File: src/rtl/fpu_ret_collect.sv
`default_nettype none
// ============================================================================
//  Module      : fpu_ret_collect
//  Description : Collects per-lane FP retire words (u1/u3/u5), queues them in
//                lane order in a first-word-fall-through FIFO and drains one
//                per cycle over valid/ready. Tracks sticky IEEE exception
//                flags, a sticky overflow error and an issue stall.
//  Revision    : 1.0 - initial release
// ============================================================================
module fpu_ret_collect #(
   parameter int DEPTH = 8,
   parameter int RET_W = 14
) (
   input  logic             clk,
   input  logic             rst,
   input  logic [RET_W-1:0] u1_ret,
   input  logic             u1_ret_en,
   input  logic [RET_W-1:0] u3_ret,
   input  logic             u3_ret_en,
   input  logic [RET_W-1:0] u5_ret,
   input  logic             u5_ret_en,
   output logic             out_valid,
   input  logic             out_ready,
   output logic [RET_W-1:0] out_ret,
   output logic [1:0]       out_lane,
   output logic             stall_o,
   output logic             ovf_err,
   output logic [5:0]       flags_sticky,
   input  logic             flags_clr
);

   localparam int AW    = $clog2(DEPTH);
   localparam int CW    = AW + 1;
   localparam int ENT_W = RET_W + 2;

   logic [ENT_W-1:0] mem_q [DEPTH];
   logic [AW-1:0]    rd_ptr_q, rd_ptr_d;
   logic [AW-1:0]    wr_ptr_q, wr_ptr_d;
   logic [CW-1:0]    count_q, count_d;
   logic             ovf_q, ovf_d;
   logic [5:0]       flags_q, flags_d;

   logic [RET_W-1:0] w_ret [3];
   logic [2:0]       w_en;
   logic             w_pop;
   logic [CW-1:0]    w_cap;
   logic [CW-1:0]    w_n;
   logic [2:0]       w_acc;
   logic [1:0]       w_slot [3];
   logic [5:0]       w_flags;
   logic             w_drop;

   assign w_ret[0] = u1_ret;
   assign w_ret[1] = u3_ret;
   assign w_ret[2] = u5_ret;
   assign w_en     = {u5_ret_en, u3_ret_en, u1_ret_en};

   // A pop only happens when the head is valid; it frees a slot this cycle.
   assign w_pop = (count_q != '0) && out_ready;
   assign w_cap = CW'(DEPTH) - count_q + CW'(w_pop);

   // Compact enabled lanes in u1,u3,u5 order; lanes beyond capacity are dropped.
   always_comb begin
      w_n     = '0;
      w_acc   = '0;
      w_flags = '0;
      w_drop  = 1'b0;
      for (int k = 0; k < 3; k++) begin
         w_slot[k] = '0;
         if (w_en[k]) begin
            if (w_n < w_cap) begin
               w_acc[k]  = 1'b1;
               w_slot[k] = w_n[1:0];
               w_flags   = w_flags | w_ret[k][5:0];
               w_n       = w_n + CW'(1);
            end else begin
               w_drop = 1'b1;
            end
         end
      end
   end

   // Next-state for pointers, occupancy and sticky status (flag set wins over clear).
   always_comb begin
      rd_ptr_d = rd_ptr_q + AW'(w_pop);
      wr_ptr_d = wr_ptr_q + AW'(w_n);
      count_d  = count_q + w_n - CW'(w_pop);
      ovf_d    = ovf_q | w_drop;
      flags_d  = (flags_clr ? 6'h00 : flags_q) | w_flags;
   end

   // Control state register with synchronous reset.
   always_ff @(posedge clk) begin
      if (rst) begin
         rd_ptr_q <= '0;
         wr_ptr_q <= '0;
         count_q  <= '0;
         ovf_q    <= 1'b0;
         flags_q  <= '0;
      end else begin
         rd_ptr_q <= rd_ptr_d;
         wr_ptr_q <= wr_ptr_d;
         count_q  <= count_d;
         ovf_q    <= ovf_d;
         flags_q  <= flags_d;
      end
   end

   // Storage: each accepted lane writes {lane, ret} into its compacted slot.
   always_ff @(posedge clk) begin
      if (!rst) begin
         for (int k = 0; k < 3; k++) begin
            if (w_acc[k]) begin
               mem_q[wr_ptr_q + AW'(w_slot[k])] <= {2'(k), w_ret[k]};
            end
         end
      end
   end

   // Outputs come from registered state only; no input-to-output bypass.
   always_comb begin
      out_valid    = (count_q != '0);
      out_ret      = mem_q[rd_ptr_q][RET_W-1:0];
      out_lane     = mem_q[rd_ptr_q][ENT_W-1:RET_W];
      stall_o      = (CW'(DEPTH) - count_q) < CW'(3);
      ovf_err      = ovf_q;
      flags_sticky = flags_q;
   end

endmodule
`default_nettype wire
File: config.mk
export PLATFORM = asap7
export DESIGN_NAME = fpu_ret_collect
export DESIGN_NICKNAME = d
export VERILOG_FILES = /design/src/rtl/fpu_ret_collect.sv
export SDC_FILE = /design/constraint.sdc
export NUM_CORES = 1
export LEC_CHECK = 0
export ABC_AREA = 1
export BUFFER_PORTS_ARGS = -buffer_cell BUFx2_ASAP7_75t_R
export CAP_MARGIN = 30
export CORE_MARGIN = 2.5
export CORE_UTILIZATION = 50
export CORNER = BC
export DETAILED_ROUTE_END_ITERATION = 8
export PLACE_DENSITY = 0.77
export SETUP_SLACK_MARGIN = 2.0
export SYNTH_ARGS = -nofsm -noshare
export SYNTH_HDL_FRONTEND = slang
export SYNTH_SLANG_ARGS = --single-unit
File: constraint.sdc
# times in ps, capacitances in fF
create_clock -name clk -period 940 [get_ports clk]
set_input_delay 141 -clock clk [delete_from_list [all_inputs] [get_ports clk]]
set_output_delay 141 -clock clk [all_outputs]
set_load 2 [all_outputs]
==> reports/metrics.cfg, run 1 <==
[status]
status = finished, final reports clean

[routing]
vias_per_cell = 8.06
drc = 0
wl_um = 5260
drt_iter0_markers = 343
first_pass_iters = 4
drtAntennaViolNets = 0
routedWlPerCell_um = 2.96
vias = 14308

[place]
port_buffers = 73
pre_cts_slack_ps = 288
hpwl_um = 3770
gp_congestion = 0.627
dpl.cell_count = 1742

[critical_path]
r2r_setup_slack_ps = 342
crit_path_end = mem_q[6][7]
critPathLaunchType = register
r2r_end = mem_q[6][7]
cp_data_arrival_time_ps = 653
crit_required_ps = 996
crit_type = reg2reg
worst-r2r-cell-count = 14
endpoint_kind = register
worstReg2RegStart = count_q[1]
path_max_fanout = 46
critPathLaunch = count_q[1]

[die]
ios = 74
die_height_um = 24.2
design.die.area_um2 = 586
core-area_um2 = 362
die_x_um = 24.2
initial_core_util = 0.510
core.rowCount = 70

[yosys]
ys_dominant_reg_cell = DFFHQNx1
yosysWarnings = 1
async_flop_share = 0
ys_ff_latch = 145
synthDistinctLibCells = 31
netlist_area_um2 = 185
syn_inst = 1641
avgSynthCellArea_um2 = 0.112
ys_seq_area_frac = 0.229
synth_nets = 1694

[cells_and_area]
fin_cells = 1775
drive_above_1_share = 0.121
antenna_cells = 0
post-route-util = 0.529
nets = 1675
syn_to_final_growth_pct = 3.81

[sta]
fin_tns_setup_ps = 0
fmax_mhz = 1670
rsz0062_at_grt = false
finalHoldViolations = 0
timing.final.max_slew_violations = 0
fin_crit_ps = 598
holdWs_ps = 34.6
setup_viol = 0
tightest_slew_ps = 237
timing.slew.headroom = 0.258
fin_skew_ps = 4.08
setup_ws_ps = 342
period_share = 0.636

[power]
seqPwrFrac = 0.299
p_sw_uw = 846
p_leak_uw = 0.119
p_clk_frac = 0.126
combPwrFrac = 0.574
p_sw_frac = 0.469
peakVddDrop_uv = 3560
power.density_nw_per_um2 = 9410
p_int_uw = 957

[clock_tree]
clk_pin_slew_worst_paths_ps = 14
cts_tree = done
cts_max_level = 4
cts_resized = 0
hold_buffers = 0
numCtsBuffers = 17
max-clock-path-buffers = 2
ctsRootBufferMaster = BUFx4
cts_num_sinks = 145
clock_latency_ps = 65
cts_setup_buffers = 0

[grt]
grt_remaining_overflow = 0
track_usage = 0.106
grt_pass1_vias = 12614
grt_pass1_wl_um = 7630
grt_max_degree = 65

[worst_hold_path]
hp-class = reg2reg

[run]
drv_cap = 0

[cell type report]
type / instances / area, um^2
clock buffer: 18 / 3.48
clock inverter: 14 / 1.33
fill: 1940 / 171
inverter: 160 / 7.10
multi-input combinational: 1210 / 125
sequential: 145 / 42.3
tap: 140 / 4.08
timing repair buffer: 88 / 8.03
[registers in the layout (all words and copies together) (netlist names)]
name          cells
flags_sticky      6
mem_q           128
count_q           4
ovf_err           1
rd_ptr_q          3
wr_ptr_q          3
[stage by stage]
stage | cell area [um^2] | power, uW
6_report | 192 | 1800
3_5_place_dp | 187 | 1570
2_1_floorplan | 185 | 1420
5_1_grt | 192 | 1850
4_1_cts | 191 | 1790
3_3_place_gp | 184 | 1540
[how the worst min path moves through the flow]
| stage | startpoint | to | slack (ps) | depth (start not counted) |
|---|---|---|---|---|
| 2_1_floorplan | mem_q[2][10] | mem_q[2][10] | 33 | 1 |
| 3_3_place_gp | mem_q[2][9] | mem_q[2][9] | 34 | 1 |
| 3_5_place_dp | mem_q[2][3] | mem_q[2][3] | 34 | 1 |
| 4_1_cts | mem_q[2][11] | mem_q[2][11] | 35 | 1 |
| 5_1_grt | mem_q[2][2] | mem_q[2][2] | 35 | 1 |
| 6_report | mem_q[2][8] | mem_q[2][8] | 35 | 1 |
[kinds of logic after synthesis]
group	synth area share
buf+inv	0.0921
xor+xnor	0.00956
simple gates	0.395
fa+ha+maj	0.00442
compound gates	0.270
flops	0.229
[per-layer routing]
layer  up-vias  global-route usage  wire (um)
M1        5263                   -          -
M2        7621               0.244       1670
M3        1272               0.199       2380
M4         144              0.0503       1030
M5           8              0.0246        162
M6           0                   0         11
M7           -                   0          0
[power by group through the flow]
stage	sequential, uW	clock [uW]	combinational [uW]
after floorplan	518	0	907
after global placement	549	0	994
after detailed placement	551	0	1020
after global routing	545	233	1070
final	540	228	1040
after CTS	543	226	1020
[layout by cell type, fill, tap and decap left out, types with 4 or more instances in the layout]
cell type    n
AND3x1      36
INVx3        7
NOR3x1       7
NAND3x1    105
OR2x2       10
INVx1      154
NOR2x1     287
OAI21x1    195
BUFx10      19
FAx1         4
NAND2x2     12
BUFx2       73
AO21x1     174
AO22x1      10
BUFx3        4
OA21x2      15
XOR2x2       9
NAND2x1    230
BUFx12f      5
AOI21x1     73
INVx6        5
DFFHQNx1   145
OR4x1       14
NOR2x2       5
INVx2        5
AND2x2      17
[critical path, stage by stage (launching register included)]
cell	delay [ps]
DFFHQNx1	71
NAND2x2	17
OAI21x1	28
XOR2x2	36
OAI21x1	16
OAI21x1	31
NOR2x2	25
XOR2x2	29
NAND2x2	74
INVx3	78
NAND2x2	75
NAND2x1	24
NOR2x2	34
NAND2x1	13
NAND2x1	12
[synthesized netlist by cell type, drive strengths merged (9+ instances only)]
library cell / count / area share
OR2: 10 / 0.0047
OR4: 14 / 0.0077
AND3: 36 / 0.017
DFFHQN: 145 / 0.23
AO22: 10 / 0.0071
XOR2: 9 / 0.0078
BUF: 126 / 0.054
AO21: 174 / 0.082
OA21: 15 / 0.0083
NAND3: 105 / 0.091
OAI21: 195 / 0.12
NOR2: 292 / 0.14
AND2: 17 / 0.0081
NAND2: 242 / 0.12
AOI21: 73 / 0.046
INV: 160 / 0.038
No activity file was read; power rests on OpenSTA's default activity.
==> run 2, diff against run 1 <==
==> constraint.sdc (replaced) <==
# times in ps, capacitances in fF
create_clock -name clk -period 560 [get_ports clk]
set_input_delay 84 -clock clk [delete_from_list [all_inputs] [get_ports clk]]
set_output_delay 84 -clock clk [all_outputs]
set_load 2 [all_outputs]
==> run 2 against run 1 <==
Against the previous run: sequential cell count stayed put; hold slack hardly changed; highest routed layer unchanged; final cell count is 0.79% higher; critical path depth is 5 higher; sequential power is 67% higher; largest cell class unchanged.
==> reports/metrics.cfg, run 2 (synthesis results as in run 1) <==
[status]
status = finished, final reports clean

[power]
power.density_nw_per_um2 = 15900
p_leak_uw = 0.120
seqPwrFrac = 0.293
p_int_uw = 1680
combPwrFrac = 0.562
p_sw_uw = 1390
p_clk_frac = 0.145
p_sw_frac = 0.452
peakVddDrop_uv = 4530

[critical_path]
cp_data_arrival_time_ps = 576
endpoint_kind = register
r2r_end = mem_q[2][6]
crit_slowest_cell = DFFHQNx1
crit_chain = INVx1 > NOR2x1 > NAND3x1 > INVx1 > NAND2x1 > AOI21x1 > AOI21x1 > NOR2x1 > AOI21x1 > NOR2x1 > NAND3x1 > FAx1 > INVx1 > NOR2x1 > INVx1 > NOR2x1 > NOR2x1 > NOR2x1 > OAI21x1
critPathLaunchType = register
max_stage_delay_ps = 67
worst-r2r-cell-count = 19
cp_top_family = simple AND/OR/NAND/NOR gates
r2r_setup_slack_ps = 34
crit_required_ps = 610
crit_buf_inv = 4
path_max_fanout = 16
worstReg2RegStart = count_q[1]
crit_type = reg2reg
cpMostUsedCell = NOR2x1

[worst_hold_path]
hp-class = reg2reg
worstHoldStart = mem_q[2][9]
worstHoldPathCells = 1
hold_end = mem_q[2][9]

[sta]
fin_skew_ps = 3.72
timing.final.max_slew_violations = 0
period_share = 0.939
fmax_mhz = 1900
finalHoldViolations = 0
setup_viol = 0
tightest_slew_ps = 216
rsz0062_at_grt = false
fin_tns_setup_ps = 0
timing.slew.headroom = 0.325
fin_crit_ps = 526

[clock_tree]
hold_buffers = 0
clk_pin_slew_worst_paths_ps = 13
clock_latency_ps = 64
max-clock-path-buffers = 2
cts_max_level = 4
numCtsBuffers = 17
cts_setup_buffers = 0
ctsRootBufferMaster = BUFx4
cts_resized = 0
cts_tree = done
cts_num_sinks = 145

[grt]
grt_remaining_overflow = 0
track_usage = 0.101
grt_max_degree = 56
grt_pass1_vias = 12542
grt_pass1_wl_um = 7360

[die]
initial_core_util = 0.510
core-area_um2 = 362
die_x_um = 24.2
core.rowCount = 70
die_height_um = 24.2
ios = 74
design.die.area_um2 = 586

[cells_and_area]
nets = 1692
drive_above_1_share = 0.129
finalInstanceArea_um2 = 193
syn_to_final_growth_pct = 4.60
final_common_cell = NOR2x1
antenna_cells = 0
largest_reg_flops = 128
mostFrequentLayoutCells = NOR2x1, NAND2x1, OAI21x1

[routing]
drt_iter0_markers = 240
routedWlPerCell_um = 2.78
vias = 14088
drc = 0
vias_per_cell = 7.87
first_pass_iters = 5
wl_um = 4970
drtAntennaViolNets = 0

[place]
postPlaceCellArea_um2 = 187
port_buffers = 73
hpwl_um = 3780
gp_congestion = 0.610

[run]
drv_cap = 0

-- run 2: worst max path at each step --
stage | from | end | slack [ps] | cells after the start
CTS | count_q[1] | mem_q[2][4] | 45 | 19
floorplan | out_ready | mem_q[4][11] | 104 | 18
global route | count_q[1] | mem_q[2][6] | 19 | 19
finish | count_q[1] | mem_q[2][6] | 34 | 19
detailed placement | out_ready | mem_q[5][5] | 47 | 18
global placement | out_ready | mem_q[2][11] | 50 | 18
-- run 2: layout make-up --
class,count,area (um^2)
fillers,1831,169
multi-input cells,1210,125
flip-flops and latches,145,42.3
repair buffers,105,8.53
inverters,160,7.10
clock buffers,24,5.38
well taps,140,4.08
clock inverters,5,0.394
-- run 2: layer usage --
metal	vias to the layer above	GRT usage	routed length, um
M1	5294	-	-
M2	7542	0.238	1680
M3	1167	0.189	2260
M4	78	0.0459	928
M5	7	0.0169	97
M6	0	0	4
M7	-	0	0
-- run 2: worst register-to-register path, stage by stage, from the launching register on --
cell	delay [ps]
DFFHQNx1	67
INVx1	40
NOR2x1	17
NAND3x1	18
INVx1	10
NAND2x1	14
AOI21x1	15
AOI21x1	26
NOR2x1	19
AOI21x1	13
NOR2x1	16
NAND3x1	24
FAx1	63
INVx1	19
NOR2x1	26
INVx1	20
NOR2x1	56
NOR2x1	27
NOR2x1	15
OAI21x1	7
-- run 2: per-stage QoR --
stage	utilization	instances	power, uW	worst slack (ps)	hold slack [ps]
4_1_cts	0.533	1789	3060	44.9	34.6
2_1_floorplan	-	1641	2390	104	33.4
3_3_place_gp	0.517	1759	2600	49.8	34.1
6_report	0.533	1789	3070	34.3	34.6
3_5_place_dp	0.517	1760	2630	46.6	34.3
5_1_grt	0.533	1789	3160	18.9	34.7
-- run 2: power by group through the flow --
| stage | Combinational (uW) | Clock, uW | Sequential (uW) |
|---|---|---|---|
| 3_3_place_gp | 1690 | 0 | 912 |
| 4_1_cts | 1720 | 445 | 899 |
| 2_1_floorplan | 1520 | 0 | 869 |
| 3_5_place_dp | 1710 | 0 | 912 |
| 5_1_grt | 1790 | 458 | 911 |
| 6_report | 1730 | 446 | 901 |
==> run 3, diff against run 2 <==
==> constraint.sdc (replaced) <==
# times in ps, capacitances in fF
create_clock -name clk -period 560 [get_ports clk]
set_input_delay 84 -clock clk [delete_from_list [all_inputs] [get_ports clk]]
set_output_delay 84 -clock clk [all_outputs]
set_load 5 [all_outputs]
==> run 3 against run 2 <==
Against the previous run: fmax up 0.48%; global-route usage up 0.16 points; sequential power about the same; non-clock buffer count unchanged; clock skew down 0.38 ps; first-iteration DRC count down 22%; via count up 2.0%; clock power down 7.0%; largest cell class unchanged.
==> reports/metrics.cfg, run 3 (synthesis results as in run 1) <==
[place]
hpwl_um = 3750
port_buffers = 73
gp_congestion = 0.609

[sta]
rsz0062_at_grt = false
fin_skew_ps = 3.34
finalHoldViolations = 0
fin_crit_ps = 523
fmax_mhz = 1910
timing.final.max_slew_violations = 0
tightest_slew_ps = 222
period_share = 0.934
timing.slew.headroom = 0.307
setup_viol = 0
fin_tns_setup_ps = 0

[clock_tree]
cts_num_sinks = 145
clock_latency_ps = 64
ctsRootBufferMaster = BUFx4
clk_pin_slew_worst_paths_ps = 12
cts_max_level = 4
max-clock-path-buffers = 2
cts_tree = done
hold_buffers = 0
numCtsBuffers = 17
cts_resized = 0
cts_setup_buffers = 0

[die]
initial_core_util = 0.510
die_x_um = 24.2
core-area_um2 = 362
core.rowCount = 70
ios = 74
die_height_um = 24.2
design.die.area_um2 = 586

[critical_path]
crit_required_ps = 614
crit_type = reg2reg
endpoint_kind = register
cp_data_arrival_time_ps = 578
worstReg2RegStart = count_q[1]
critPathLaunch = count_q[1]
path_max_fanout = 16
critPathLaunchType = register

[routing]
first_pass_iters = 4
vias = 14367
wl_um = 5040
drc = 0
routedWlPerCell_um = 2.81
drtAntennaViolNets = 0
drt_iter0_markers = 188
vias_per_cell = 8.02

[grt]
gr-usage-m2 = 0.240
m3_usage = 0.190
busiest_layer = M2
grt_pass1_wl_um = 7450
m4_usage = 0.0496
track_usage = 0.102
grt_pass1_vias = 12495
grt_max_degree = 67
grt_remaining_overflow = 0

[cells_and_area]
nFillCells = 1874
final_common_cell = NOR2x1
syn_to_final_growth_pct = 4.36
nets = 1692
largest_reg_flops = 128
antenna_cells = 0
mostFrequentLayoutCells = NOR2x1, NAND2x1, OAI21x1
drive_above_1_share = 0.130

[worst_hold_path]
worstHoldStart = mem_q[2][9]
hp-class = reg2reg

[power]
peakVddDrop_uv = 6020
power.density_nw_per_um2 = 16100
power_uw = 3100
p_leak_uw = 0.119

[status]
status = finished, final reports clean

[run]
drv_cap = 0

## run 3: where the power goes
part | internal, uW | total [uW] | switching (uW) | leakage [uW]
clock network | 256 | 415 | 159 | 0.00492
registers | 758 | 901 | 142 | 0.0224
logic | 650 | 1780 | 1130 | 0.0918
total | 1660 | 3100 | 1430 | 0.119
## run 3: through the flow
stage | utilization | setup slack, ps | instance area [um^2] | hold slack [ps] | std cells
final | 0.532 | 36.8 | 193 | 34.6 | 1792
after global routing | 0.532 | 16.3 | 193 | 34.7 | 1792
after CTS | 0.532 | 43.5 | 193 | 34.3 | 1792
after detailed placement | 0.517 | 39.7 | 187 | 34.4 | 1760
after global placement | 0.516 | 47.1 | 187 | 34.1 | 1759
after floorplan | - | 104 | 185 | 33.4 | 1641
## run 3: layer usage
metal  part of all wire  wire length (um)
M2                 0.33              1670
M3                 0.45              2270
M4                 0.20               989
M5                0.019                97
M6               0.0026                13
M7                    0                 0
## run 3: layout make-up
| type | instances | area [um^2] | share of cell area |
|---|---|---|---|
| multi-input combinational | 1210 | 125 | 0.651 |
| sequential | 145 | 42.3 | 0.219 |
| timing repair buffer | 105 | 8.47 | 0.0440 |
| clock inverter | 1 | 0.0729 | 0.000378 |
| clock buffer | 31 | 5.32 | 0.0276 |
| inverter | 160 | 7.10 | 0.0369 |
| tap | 140 | 4.08 | 0.0212 |
## run 3: worst paths after layout
kind                 end  slack, ps  cells past startpoint
min          mem_q[2][9]         35                      1
max          mem_q[6][5]         37                     18
max reg2reg  mem_q[6][5]         37                     18
min reg2reg  mem_q[2][9]         35                      1
## run 3: critical path, stage by stage (launching register included)
cell and delay, ps:
DFFHQNx1 67, INVx1 39, NOR2x1 16, NAND3x1 17, INVx1 10, NAND2x1 14
AOI21x1 15, AOI21x1 24, NOR2x1 21, AOI21x1 13, NOR2x1 17, NAND3x1 24
FAx1 61, AND2x2 34, INVx1 22, NOR2x2 37, NOR2x2 45, NAND2x1 13
NAND2x1 12
